===== config.mk =====
export PLATFORM = asap7
export DESIGN_NAME = svm_feature_feeder
export DESIGN_NICKNAME = d
export VERILOG_FILES = /design/src/rtl/svm_feed_pkg.sv /design/src/rtl/svm_feature_frame_buf.sv /design/src/rtl/svm_feature_feeder.sv
export SDC_FILE = /design/constraint.sdc
export NUM_CORES = 1
export LEC_CHECK = 0
export ABC_CLOCK_PERIOD_IN_PS = 220
export BUFFER_PORTS_ARGS = -buffer_cell BUFx4_ASAP7_75t_R
export CAP_MARGIN = 15
export CORE_MARGIN = 1.5
export CORE_UTILIZATION = 40
export CORNER = BC
export DETAILED_ROUTE_END_ITERATION = 8
export SYNTH_ARGS = -nofsm -noshare
export SYNTH_HDL_FRONTEND = slang
export SYNTH_SLANG_ARGS = --single-unit

===== constraint.sdc =====
# times in ps, capacitances in fF
create_clock -name clk -period 220 [get_ports clk]
set_input_delay 22 -clock clk [delete_from_list [all_inputs] [get_ports clk]]
set_output_delay 22 -clock clk [all_outputs]
set_load 1 [all_outputs]

===== src/rtl/svm_feed_pkg.sv =====
// svm_feed_pkg: shared types and lane helper for the SVM feature feeder
package svm_feed_pkg;
  typedef enum logic {MOD_VALENCE = 1'b0, MOD_AROUSAL = 1'b1} modality_e;
  typedef enum logic {W_VAL = 1'b0, W_ARO = 1'b1} wr_state_e;
  function automatic int lane_lo(input int j, input int nbits);
    return j * nbits;
  endfunction
endpackage


===== src/rtl/svm_feature_frame_buf.sv =====
// svm_feature_frame_buf: one ping-pong vector buffer with full flag and modality tag
module svm_feature_frame_buf
  import svm_feed_pkg::*;
#(
  parameter int NBITS       = 16,
  parameter int F_WIDTH     = 10,
  parameter int LOG_F_WIDTH = $clog2(F_WIDTH)
) (
  input  logic                     clk,
  input  logic                     rst,
  input  logic                     wr_en,
  input  logic [LOG_F_WIDTH-1:0]   wr_idx,
  input  logic [NBITS-1:0]         wr_data,
  input  logic                     set_full,
  input  modality_e                set_mod,
  input  logic                     clear_full,
  output logic [NBITS*F_WIDTH-1:0] data,
  output logic                     full,
  output modality_e                modality
);
  logic [NBITS*F_WIDTH-1:0] lanes_q, lanes_d;
  logic                     full_q, full_d;
  modality_e                mod_q, mod_d;
  always_comb begin
    lanes_d = lanes_q;
    if (wr_en) lanes_d[lane_lo(int'(wr_idx), NBITS) +: NBITS] = wr_data;
    full_d = set_full ? 1'b1 : clear_full ? 1'b0 : full_q;
    mod_d  = set_full ? set_mod : mod_q;
  end
  always_ff @(posedge clk or negedge rst) begin
    if (!rst) begin
      lanes_q <= '0;
      full_q  <= 1'b0;
      mod_q   <= MOD_VALENCE;
    end else begin
      lanes_q <= lanes_d;
      full_q  <= full_d;
      mod_q   <= mod_d;
    end
  end
  assign data     = lanes_q;
  assign full     = full_q;
  assign modality = mod_q;
endmodule


===== src/rtl/svm_feature_feeder.sv =====
// svm_feature_feeder: packs serial features into ping-pong valence/arousal vectors for the SVM
module svm_feature_feeder
  import svm_feed_pkg::*;
#(
  parameter int NBITS       = 16,
  parameter int F_WIDTH     = 10,
  parameter int LOG_F_WIDTH = $clog2(F_WIDTH),
  parameter int CNT_BITS    = 16
) (
  input  logic                     clk,
  input  logic                     rst,
  input  logic [NBITS-1:0]         s_feature,
  input  logic                     s_valid,
  input  logic                     s_last,
  output logic                     s_ready,
  output logic [NBITS*F_WIDTH-1:0] in_features,
  output logic                     fin_valid,
  input  logic                     fin_ready,
  output logic                     fout_modality,
  output logic [CNT_BITS-1:0]      entries_sent,
  output logic                     frame_err
);
  logic [NBITS*F_WIDTH-1:0] buf_data [2];
  logic [1:0]               buf_full;
  modality_e                buf_mod [2];
  logic                     wr_sel_q, wr_sel_d, rd_sel_q, rd_sel_d;
  logic [LOG_F_WIDTH-1:0]   idx_q, idx_d;
  wr_state_e                state_q, state_d;
  logic [CNT_BITS-1:0]      cnt_q, cnt_d;
  logic                     err_q, err_d;
  logic                     acc, last_lane, done, fire;
  assign s_ready       = !buf_full[wr_sel_q];
  assign fin_valid     = buf_full[rd_sel_q];
  assign in_features   = buf_data[rd_sel_q];
  assign fout_modality = buf_mod[rd_sel_q];
  assign entries_sent  = cnt_q;
  assign frame_err     = err_q;
  assign acc       = s_valid && s_ready;
  assign last_lane = idx_q == LOG_F_WIDTH'(F_WIDTH - 1);
  assign done      = acc && last_lane;
  assign fire      = fin_valid && fin_ready;
  for (genvar g = 0; g < 2; g++) begin : g_buf
    svm_feature_frame_buf #(.NBITS(NBITS), .F_WIDTH(F_WIDTH), .LOG_F_WIDTH(LOG_F_WIDTH)) u_buf (
      .clk       (clk),
      .rst       (rst),
      .wr_en     (acc && wr_sel_q == 1'(g)),
      .wr_idx    (idx_q),
      .wr_data   (s_feature),
      .set_full  (done && wr_sel_q == 1'(g)),
      .set_mod   (state_q == W_ARO ? MOD_AROUSAL : MOD_VALENCE),
      .clear_full(fire && rd_sel_q == 1'(g)),
      .data      (buf_data[g]),
      .full      (buf_full[g]),
      .modality  (buf_mod[g])
    );
  end
  always_comb begin
    idx_d    = acc ? (last_lane ? '0 : idx_q + 1'b1) : idx_q;
    wr_sel_d = wr_sel_q ^ done;
    state_d  = done ? (state_q == W_VAL ? W_ARO : W_VAL) : state_q;
    rd_sel_d = rd_sel_q ^ fire;
    cnt_d    = cnt_q + ((fire && fout_modality) ? CNT_BITS'(1) : CNT_BITS'(0));
    err_d    = err_q | (acc && (s_last != (last_lane && state_q == W_ARO)));
  end
  always_ff @(posedge clk or negedge rst) begin
    if (!rst) begin
      idx_q    <= '0;
      wr_sel_q <= 1'b0;
      state_q  <= W_VAL;
      rd_sel_q <= 1'b0;
      cnt_q    <= '0;
      err_q    <= 1'b0;
    end else begin
      idx_q    <= idx_d;
      wr_sel_q <= wr_sel_d;
      state_q  <= state_d;
      rd_sel_q <= rd_sel_d;
      cnt_q    <= cnt_d;
      err_q    <= err_d;
    end
  end
endmodule


==> key figures, run 1 <==
Global routing
  – Congestion Overflow GR: 0
  – GRT Total Usage: 0.0973
  – Global-route wire length before repair: 9700 um
  – Vias in the first global route: 15.6k
  – Largest net degree at the start of global routing: 52

Placed design
  – RD Place Congestion: 0.561
  – Place WS: 14.3 ps
  – Port bufs: 200
  – Final HPWL DP: 4120 um
  – DP Area: 289 um^2

Clock tree
  – Num CTS Buffers: 20
  – CTS max path bufs: 3
  – CTS tree: built
  – Clock sinks: 348
  – Clock transition at the registers of the reported paths: 19 ps
  – Clock Root Buffer: BUFx8
  – Later-pin clock latency in the skew report: 72 ps
  – CTS H-Tree Depth: 1

Final layout
  – Syn-to-layout area delta: 25.6%
  – # diodes: 0
  – Post-Layout Inst Area: 315 um^2
  – Share of cells above drive strength 1: 0.312
  – Nets: 2269

Critical path
  – Kind of critical path: flop to output pin
  – CP Capture Type: output pin
  – Worst R2R End: g_buf[0].u_buf.data[75]$_DFFE_PN0P_
  – Max Fanout on Critical Path: 12
  – CP Data Arrival Time: 240 ps
  – End of the critical path: in_features[76]
  – Crit. Startpoint: rd_sel_q$_DFF_PN0_
  – Req. time, crit path: 198 ps
  – Startpoint types: flop
  – R2R setup slack: 8 ps
  – Reg2Reg Depth: 4
  – Worst r2r src: wr_sel_q$_DFF_PN0_

Drt
  – First drt pass iteration count: 4
  – DRC viols: 0
  – Initial drt markers: 416
  – Via Count: 17.6k
  – Final wirelength: 6590 um
  – Routed Antenna Nets: 0
  – DR WL/cell: 2.69 um
  – Vias per cell: 7.19

Status
  – Failing checks: negative setup slack
  – Outcome: complete, but fails checks

Power and ir drop
  – Psw: 4830 uW
  – Static Leak: 0.170 uW
  – Peak VDD IR: 0.00983 V
  – Int Power: 9150 uW
  – Sequential power share: 0.360
  – Clock share of power: 0.131
  – PD cells: 44400 mW/mm^2
  – Power, Total: 14000 uW
  – Sw Share: 0.346
  – Power share of the combinational group: 0.509

STA
  – Final hold viol count: 0
  – Slew @ Worst Pin: 136 ps
  – Tmin final: 262 ps
  – Final Skew: 8.49 ps
  – Count of pins over their slew limit: 0
  – Setup_tns: -5305 ps
  – Fmax: 3.82 GHz
  – Period utilisation layout: 1.19
  – Rel. slew slack: 0.577
  – Final worst slack: -41.8 ps
  – Unrepaired setup endpoints after global routing: true
  – Final Setup Violations: 161
  – Hold Slack: 2.10 ps

Synthesis
  – Register area share after synthesis: 0.526
  – YS warnings: 1
  – #FFs+latches synth: 348
  – Syn Area/Cell: 0.152 um^2
  – Synth Instances: 1649
  – Synthesized cell area: 251 um^2
  – Count of cell types in the netlist: 30

Floorplan
  – Row cnt: 92
  – I/O pin cnt: 201
  – Die W: 28.0 um
  – Die area: 787 um^2
  – Die Span Y: 28.0 um
  – Initial core utilization: 0.404
  – Core ar.: 621 um^2

Flow run
  – MaxCap Viol Count: 0

Hold path
  – Hold WC Path Type: primary input to flop
## placed cells by master, fill, tap and decap left out
master,count
AND3x2,3
BUFx16f,20
CKINVDCx5p33,2
BUFx8,8
OAI21x1,5
NAND2x2,6
AO21x2,15
AO32x1,1
BUFx12f,24
BUFx3,49
BUFx4,74
BUFx2,54
INVx4,1
NAND3x1,1
DFFASRHQNx1,348
AND2x4,58
BUFx6f,31
AND2x2,143
OR2x2,1
OA21x2,56
XNOR2x2,18
INVx3,6
BUFx4f,121
INVx5,1
INVx1,44
TIEHIx1,348
BUFx12,2
OR3x1,10
OR5x1,1
AND4x1,2
BUFx10,1
NOR2x1,274
NAND2x1,59
AND3x4,5
AOI21x1,145
AO21x1,279
AND3x1,35
OR4x1,5
AND4x2,6
## per-layer routing
| layer | wire length [um] | up-vias | part of all wire | GRT usage |
|---|---|---|---|---|
| M7 | 0 | - | 0 | 0 |
| M5 | 136 | 0 | 0.021 | 0.0143 |
| M1 | - | 6222 | - | - |
| M3 | 3170 | 1083 | 0.48 | 0.195 |
| M6 | 0 | 0 | 0 | 0 |
| M2 | 2620 | 10100 | 0.40 | 0.248 |
| M4 | 657 | 145 | 0.10 | 0.0189 |
## kinds of logic (layout without fill, tap and decap cells)
group / after synthesis / count (layout) / share of synthesized area
other: 1 / 348 / 0.000174
flip-flops: 348 / 348 / 0.526
XOR/XNOR: 18 / 18 / 0.0115
AND/OR/NAND/NOR: 609 / 609 / 0.217
buffers and inverters: 172 / 438 / 0.0489
AO/OA/AOI/OAI: 501 / 501 / 0.196
## critical path: stages, from the launching register on
cell	delay, ps
DFFASRHQNx1	51
BUFx6f	22
BUFx6f	20
BUFx12f	14
AND2x4	20
AOI21x1	8
BUFx4	19
## stage by stage
| step | std cells | util |
|---|---|---|
| final | 2446 | 0.507 |
| after global routing | 2446 | 0.507 |
| after CTS | 2427 | 0.496 |
| after detailed placement | 2321 | 0.465 |
| after global placement | 2321 | 0.465 |
| after floorplan | 1996 | - |
## power groups by stage
stage | combinational [uW] | clock [uW] | sequential [uW]
after global routing | 7450 | 1910 | 5090
final | 7120 | 1830 | 5030
after global placement | 6250 | 0 | 5050
after CTS | 6800 | 1840 | 5010
after detailed placement | 6270 | 0 | 5060
after floorplan | 4230 | 0 | 4950
## final cells by class
type                    count  area [um^2]
inverters                  47         2.17
fillers                  3142          306
clock inverters             7         1.02
repair buffers            355         41.8
tie cells                 348         15.2
well taps                 184         5.37
flip-flops and latches    348          132
clock buffers              29         7.41
multi-input cells        1128          110
## worst min path at each step
stage               slack (ps)                                   to  cells after the start          start
global route               0.4   g_buf[0].u_buf.data[9]$_DFFE_PN0P_                      3   s_feature[9]
CTS                        0.1  g_buf[0].u_buf.data[53]$_DFFE_PN0P_                      3   s_feature[5]
detailed placement          29  g_buf[1].u_buf.data[32]$_DFFE_PN0P_                      1            rst
finish                       2  g_buf[0].u_buf.data[10]$_DFFE_PN0P_                      3  s_feature[10]
floorplan                    5            entries_sent[0]$_DFF_PN0_                      0            rst
global placement            30  g_buf[1].u_buf.data[33]$_DFFE_PN0P_                      1            rst
## repair_timing
item                                    in CTS  in global routing
hold buffers                                50                  0
setup buffers                                5                 11
gates cloned                                15                  8
endpoints found under the hold margin      340                  0
pin swaps                                    3                  9
resized for setup                          178                108
endpoints found under the setup margin     162                169
## registers in the layout, summed over array words and instances, names as in the netlist
name                  count
frame_err                 1
wr_sel_q                  1
idx_q                     4
g_buf.u_buf.modality      2
rd_sel_q                  1
g_buf.u_buf.data        320
state_q                   1
entries_sent             16
g_buf.u_buf.full          2
## Yosys cell counts, drive strengths merged
cell type	instances	share of area
AND2	201	0.071
AO21	294	0.10
OR5	1	0.00046
AOI21	145	0.067
AND4	8	0.0036
BUF	125	0.040
DFFASRHQN	348	0.53
AND3	43	0.017
OA21	56	0.023
NAND3	1	0.00064
INV	47	0.0084
OR3	10	0.0035
OR2	1	0.00035
OR4	5	0.0020
NOR2	274	0.096
TIEHI	1	0.00017
AO32	1	0.00046
OAI21	5	0.0023
XNOR2	18	0.012
NAND2	65	0.023
No activity file was read; power rests on OpenSTA's default activity.
==> inputs of run 2 (changes only) <==
ABC_AREA = 1   (was unset)
ABC_CLOCK_PERIOD_IN_PS = 290   (was 220)
MAX_ROUTING_LAYER = M5   (was unset)
clock period = 290 ps   (was 220 ps; I/O delays follow)
==> key figures, run 2 <==
Power and ir drop
  – Static Leak: 0.150 uW (-11%)
  – Peak VDD IR: 0.00820 V (-17%)
  – PD cells: 32400 mW/mm^2 (-27%)

Critical path
  – Kind of critical path: flop to output pin
  – Max stage delay on crit path: 46 ps (-4 ps)
  – CP Capture Type: output pin
  – Critical path cell sequence: BUFx6f, BUFx12f, AND2x2, AOI21x1, BUFx4
  – Crit path max-delay family: buffers and inverters
  – CP Buf/Inv Count: 3 (-1)
  – Max Fanout on Critical Path: 46 (+34)
  – Req. time, crit path: 261 ps (+63 ps)
  – Startpoint types: flop
  – CP Data Arrival Time: 258 ps (+19 ps)
  – Slowest cell on the critical path: DFFASRHQNx1

Global routing
  – Global-route wire length before repair: 9950 um (+2.6%)
  – Vias in the first global route: 16.5k (+5.1%)
  – Largest net degree at the start of global routing: 79 (+52%)
  – Congestion Overflow GR: 0 (unchanged)
  – GRT Total Usage: 0.123 (+0.0260)

STA
  – Final Setup Violations: 0 (-100%)
  – Setup_tns: 0 ps (+5305 ps)
  – Count of pins over their slew limit: 0 (unchanged)
  – Fmax: 3.48 GHz
  – Unrepaired setup endpoints after global routing: false
  – Slew @ Worst Pin: 155 ps (+19.8 ps)
  – Period utilisation layout: 0.991
  – Rel. slew slack: 0.515 (-0.0618)
  – Final hold viol count: 0 (unchanged)
  – Hold Slack: 4.58 ps (+2.48 ps)
  – Tmin final: 287 ps
  – Final Skew: 8.83 ps (+0.338 ps)
  – Final worst slack: 2.66 ps (+44.5 ps)

Synthesis
  – Synth Flop Type: DFFASRHQNx1
  – YS warnings: 1 (unchanged)
  – #FFs+latches synth: 348 (unchanged)
  – Register area share after synthesis: 0.501 (-0.0247)
  – Top cells by count, synth: AO21x1 (379), NOR2x1 (358), DFFASRHQNx1 (348)
  – Synth Instances: 1849 (+12%)
  – Syn Area/Cell: 0.142 um^2 (-6.4%)
  – Top-count cell post-synth: AO21x1
  – FFs w/ async S/R, synth: 1.00 (unchanged)
  – Post-synth top area share: 0.501 (-0.0247)
  – Largest area contributor in the netlist: DFFASRHQNx1
  – Synthesized cell area: 263 um^2 (+4.9%)
  – Top post-synthesis cells by area: DFFASRHQNx1 (50%), AO21x1 (13%), NOR2x1 (12%), INVx1 (3.3%), BUFx2 (2.6%)
  – Count of cell types in the netlist: 33 (+10%)

Final layout
  – Leading cell type in the layout, fill and taps excluded: AO21x1
  – Cell Count, Final, Fillers Out: 2624 (+7.3%)
  – Number of flip-flops in the largest register: 320 (unchanged)
  – Share of cells above drive strength 1: 0.215 (-0.0968)
  – Final core utilization: 0.478 (-0.0288)
  – Most frequent cells in the layout: AO21x1 (379), NOR2x1 (358), DFFASRHQNx1 (348), TIEHIx1 (348), BUFx4 (199)
  – Syn-to-layout area delta: 18.1%
  – # diodes: 0 (unchanged)
  – Nets: 2396 (+5.6%)

Floorplan
  – Core ar.: 650 um^2 (+4.6%)
  – Row cnt: 94 (+2.2%)
  – I/O pin cnt: 201 (unchanged)
  – Initial core utilization: 0.405 (+0.00126)
  – Die area: 821 um^2 (+4.4%)
  – Die Span Y: 28.7 um (+2.2%)
  – Die W: 28.7 um (+2.2%)

Placed design
  – Port bufs: 200 (unchanged)
  – RD Place Congestion: 0.617 (+10%)
  – Place WS: 54.0 ps (+39.7 ps)
  – Inst Count DP: 2534 (+9.2%)
  – Final HPWL DP: 4380 um (+6.2%)

Drt
  – DRC viols: 0 (unchanged)
  – DR WL/cell: 2.50 um (-7.1%)
  – Final wirelength: 6570 um (-0.32%)
  – Via Count: 18.2k (+3.6%)
  – Initial drt markers: 549 (+32%)
  – First drt pass iteration count: 4 (unchanged)
  – Vias per cell: 6.95 (-3.4%)
  – Routed Antenna Nets: 0 (unchanged)

Clock tree
  – Clock transition at the registers of the reported paths: 19 ps (about the same)
  – Num CTS Buffers: 20 (unchanged)
  – CTS H-Tree Depth: 1 (unchanged)
  – Later-pin clock latency in the skew report: 72 ps (about the same)
  – CTS tree: built
  – CTS max path bufs: 3 (unchanged)
  – Clock Root Buffer: BUFx8
  – Clock sinks: 348 (unchanged)

Hold path
  – Hold WC Path Type: primary input to flop

Status
  – Outcome: finished clean

Flow run
  – MaxCap Viol Count: 0 (unchanged)
## run 2: cell types whose count changed in the layout (fill, tap and decap cells not counted), moves of 95 or more
cell	change
BUFx4	+125
AOI21x1	-103
AND2x2	-95
AO21x1	+100
BUFx4f	-120
INVx1	+152
## run 2: layer usage
metal	global-route usage	wire, um	up-vias	part of all wire
M2	0.231	2550	10400	0.39
M7	-	0	-	0
M3	0.192	3230	1062	0.49
M6	-	0	0	0
M5	0.0185	195	0	0.030
M4	0.0206	595	158	0.091
M1	-	-	6649	-
## run 2: where the power goes
part | internal [uW] | switching [uW] | leakage, uW | total [uW]
combinational | 2730 | 2380 | 0.102 | 5110
clock | 735 | 674 | 0.00790 | 1410
sequential | 2960 | 587 | 0.0409 | 3550
## run 2: cells by family (layout without fill, tap and decap cells)
group,count (synthesis),in the layout,synth area share
xor+xnor,14,14,0.00858
flops,348,348,0.501
simple gates,609,609,0.220
buf+inv,347,539,0.0811
compound gates,530,530,0.189
other cells,1,348,0.000166
## run 2: through the flow
stage	area (um^2)	power (uW)
after floorplan	278	7090
after global routing	311	10400
after global placement	298	8650
after detailed placement	298	8680
final	311	10100
after CTS	310	10100
## run 2: final timing paths
kind,start,endpoint,slack (ps),cells after the start
worst max-delay path,rd_sel_q$_DFF_PN0_,in_features[42],3,5
worst min register to register,g_buf[0].u_buf.data[116]$_DFFE_PN0P_,g_buf[0].u_buf.data[116]$_DFFE_PN0P_,38,1
worst min-delay path,fin_ready,g_buf[0].u_buf.full$_DFFE_PN0P_,5,5
min in group asynchronous,rst,g_buf[0].u_buf.data[36]$_DFFE_PN0P_,7,4
max in group asynchronous,rst,g_buf[0].u_buf.data[19]$_DFFE_PN0P_,223,4
worst max register to register,idx_q[2]$_DFFE_PN0P_,g_buf[0].u_buf.data[93]$_DFFE_PN0P_,47,7
## run 2: layout make-up
class,instances,area [um^2]
tie,348,15.2
clock inverter,7,0.714
fill,3375,339
clock buffer,28,7.44
inverter,210,9.51
sequential,348,132
multi-input combinational,1153,110
tap,236,6.88
timing repair buffer,294,29.2
## run 2: what timing repair did
item,4_1_cts,5_1_grt
setup endpoints to repair,120,54
setup buffers,2,0
pin swaps,0,0
hold endpoints to repair,241,1
hold buffers,52,1
## run 2: worst register-to-register path, delay by kind of cell, from the launching register on
kind / cells / stage delay (ps)
simple gates: 4 / 91
buf+inv: 2 / 68
flops: 1 / 59
compound gates: 1 / 19
==> inputs of run 3 (changes only) <==
CORE_UTILIZATION = 45   (was 40)
PLACE_DENSITY = 0.65   (was unset)
==> key figures, run 3 (synthesized netlist as in run 2, its figures left out) <==
Status
  – Outcome: complete, but fails checks
  – Failing checks: negative setup slack

Floorplan
  – Die area: 739 um^2 (-10%)
  – Die Span Y: 27.2 um (-5.1%)
  – I/O pin cnt: 201 (unchanged)
  – Initial core utilization: 0.454 (+0.0486)
  – Die W: 27.2 um (-5.1%)
  – Core ar.: 580 um^2 (-11%)
  – Row cnt: 89 (-5.3%)

Placed design
  – Place WS: 53.7 ps (-0.326 ps)
  – Final HPWL DP: 4340 um (-0.85%)
  – Inst Count DP: 2478 (-2.2%)
  – Port bufs: 200 (unchanged)
  – RD Place Congestion: 0.615 (-0.29%)

Hold path
  – Hold Path Cell Cnt: 4 (-1)
  – HP Start: s_feature[1]
  – Hold WC Path Type: primary input to flop
  – Hold Path End: g_buf[0].u_buf.data[129]$_DFFE_PN0P_

STA
  – Setup_tns: -58.8 ps (-58.8 ps)
  – Final worst slack: -9.92 ps (-12.6 ps)
  – Final hold viol count: 0 (unchanged)
  – Final Setup Violations: 14 (+14)
  – Count of pins over their slew limit: 0 (unchanged)
  – Unrepaired setup endpoints after global routing: true
  – Rel. slew slack: 0.436 (-0.0784)
  – Final Skew: 6.30 ps (-2.53 ps)
  – Fmax: 3.33 GHz (-4.2%)
  – Slew @ Worst Pin: 180 ps (+25.1 ps)
  – Hold Slack: 2.00 ps (-2.58 ps)
  – Period utilisation layout: 1.03 (+0.0434)
  – Tmin final: 300 ps (+12.6 ps)

Final layout
  – Area of the multi-input gates: 110 um^2 (about the same)
  – Share of cells above drive strength 1: 0.216 (+0.000985)
  – Number of flip-flops in the largest register: 320 (unchanged)
  – Fillers: 2962 (-12%)
  – Leading cell type in the layout, fill and taps excluded: AO21x1
  – Register Area: 132 um^2 (unchanged)
  – Nets: 2399 (+0.13%)
  – Syn-to-layout area delta: 17.7%
  – # diodes: 0 (unchanged)
  – Most frequent cells in the layout: AO21x1 (379), NOR2x1 (358), DFFASRHQNx1 (348), TIEHIx1 (348), BUFx4 (199)
  – Cell Count, Final, Fillers Out: 2569 (-2.1%)

Drt
  – DRC viols: 0 (unchanged)
  – M2 WL: 2470 um (-3.1%)
  – Routed Antenna Nets: 0 (unchanged)
  – Vias per cell: 7.22 (+4.0%)
  – DR WL/cell: 2.52 um (+0.66%)
  – First drt pass iteration count: 4 (unchanged)
  – Initial drt markers: 439 (-20%)
  – Final wirelength: 6470 um (-1.4%)
  – M4 wire length: 665 um (+12%)
  – WL M3: 3160 um (-2.1%)
  – Via Count: 18.6k (+1.8%)

Clock tree
  – Clock sinks: 348 (unchanged)
  – CTS H-Tree Depth: 1 (unchanged)
  – CTS max path bufs: 3 (unchanged)
  – CTS tree: built
  – Clock transition at the registers of the reported paths: 16 ps (-4 ps)
  – Clock Root Buffer: BUFx8
  – Num CTS Buffers: 20 (unchanged)
  – Later-pin clock latency in the skew report: 69 ps (-3 ps)

Power and ir drop
  – Peak VDD IR: 0.00851 V (+3.8%)
  – PD cells: 32500 mW/mm^2 (+0.42%)
  – Static Leak: 0.151 uW (+0.63%)

Flow run
  – MaxCap Viol Count: 0 (unchanged)

Critical path
  – CP Capture Type: output pin
  – Kind of critical path: flop to output pin
  – R2R setup slack: 55 ps (+8 ps)
  – Max Fanout on Critical Path: 52 (+13%)
  – Reg2Reg Depth: 6 (-1)
  – CP Data Arrival Time: 271 ps (+13 ps)
  – Worst r2r src: idx_q[2]$_DFFE_PN0P_
  – Worst R2R End: g_buf[0].u_buf.data[105]$_DFFE_PN0P_
  – Req. time, crit path: 261 ps (about the same)
  – Startpoint types: flop

Global routing
  – Largest net degree at the start of global routing: 73 (-7.6%)
  – Vias in the first global route: 16.2k (-1.6%)
  – Global-route wire length before repair: 9610 um (-3.3%)
  – Congestion Overflow GR: 0 (unchanged)
  – GRT Total Usage: 0.134 (+0.0111)
==> run 3: cell types whose count changed in the layout (fill, tap and decap cells not counted), sizes merged <==
cell  before  now
BUF      322  328
INV      217  214
==> run 3: per-stage QoR <==
| stage | area, um^2 | util | power (uW) |
|---|---|---|---|
| after floorplan | 278 | - | 7090 |
| after global placement | 297 | 0.512 | 8630 |
| after detailed placement | 297 | 0.512 | 8670 |
| after CTS | 309 | 0.532 | 10100 |
| after global routing | 310 | 0.534 | 10400 |
| final | 310 | 0.534 | 10100 |
==> run 3: repair_timing <==
action,in CTS,in global routing
endpoints found under the hold margin,234,0
hold buffers,50,0
setup buffers,3,1
cloned,0,2
endpoints found under the setup margin,138,57
==> run 3: how the worst max path moves through the flow <==
stage | from | end | slack [ps] | depth (start not counted)
4_1_cts | rd_sel_q$_DFF_PN0_ | in_features[43] | 2 | 6
5_1_grt | rd_sel_q$_DFF_PN0_ | in_features[110] | -17 | 6
3_3_place_gp | rd_sel_q$_DFF_PN0_ | in_features[117] | 55 | 5
2_1_floorplan | idx_q[1]$_DFFE_PN0P_ | g_buf[1].u_buf.data[28]$_DFFE_PN0P_ | 100 | 7
6_report | rd_sel_q$_DFF_PN0_ | in_features[110] | -10 | 6
3_5_place_dp | rd_sel_q$_DFF_PN0_ | in_features[65] | 54 | 5
==> run 3: final cells by class <==
| cell class | instances | area share |
|---|---|---|
| tap | 178 | 0.0167 |
| sequential | 348 | 0.426 |
| timing repair buffer | 297 | 0.0977 |
| clock inverter | 4 | 0.00146 |
| inverter | 210 | 0.0307 |
| multi-input combinational | 1153 | 0.355 |
| tie | 348 | 0.0491 |
| clock buffer | 31 | 0.0238 |
==> run 3: metal layers <==
metal / track usage / part of all wire / vias to the layer above
M2: 0.259 / 0.38 / 10500
M5: 0.0173 / 0.027 / 0
M3: 0.208 / 0.49 / 1219
M7: - / 0 / -
M4: 0.0197 / 0.10 / 160
M6: - / 0 / 0
M1: - / - / 6654
==> run 3: where the power goes <==
group	leakage [uW]	total, uW	switching, uW	internal (uW)
combinational	0.103	5160	2380	2780
clock	0.00754	1360	652	711
sequential	0.0409	3560	605	2960
==> run 3: critical path, stage by stage (launching register included) <==
cell         delay (ps)
DFFASRHQNx1          50
BUFx3                22
INVx5                11
BUFx12f              18
NOR2x1               17
AO21x1               21
BUFx4                20
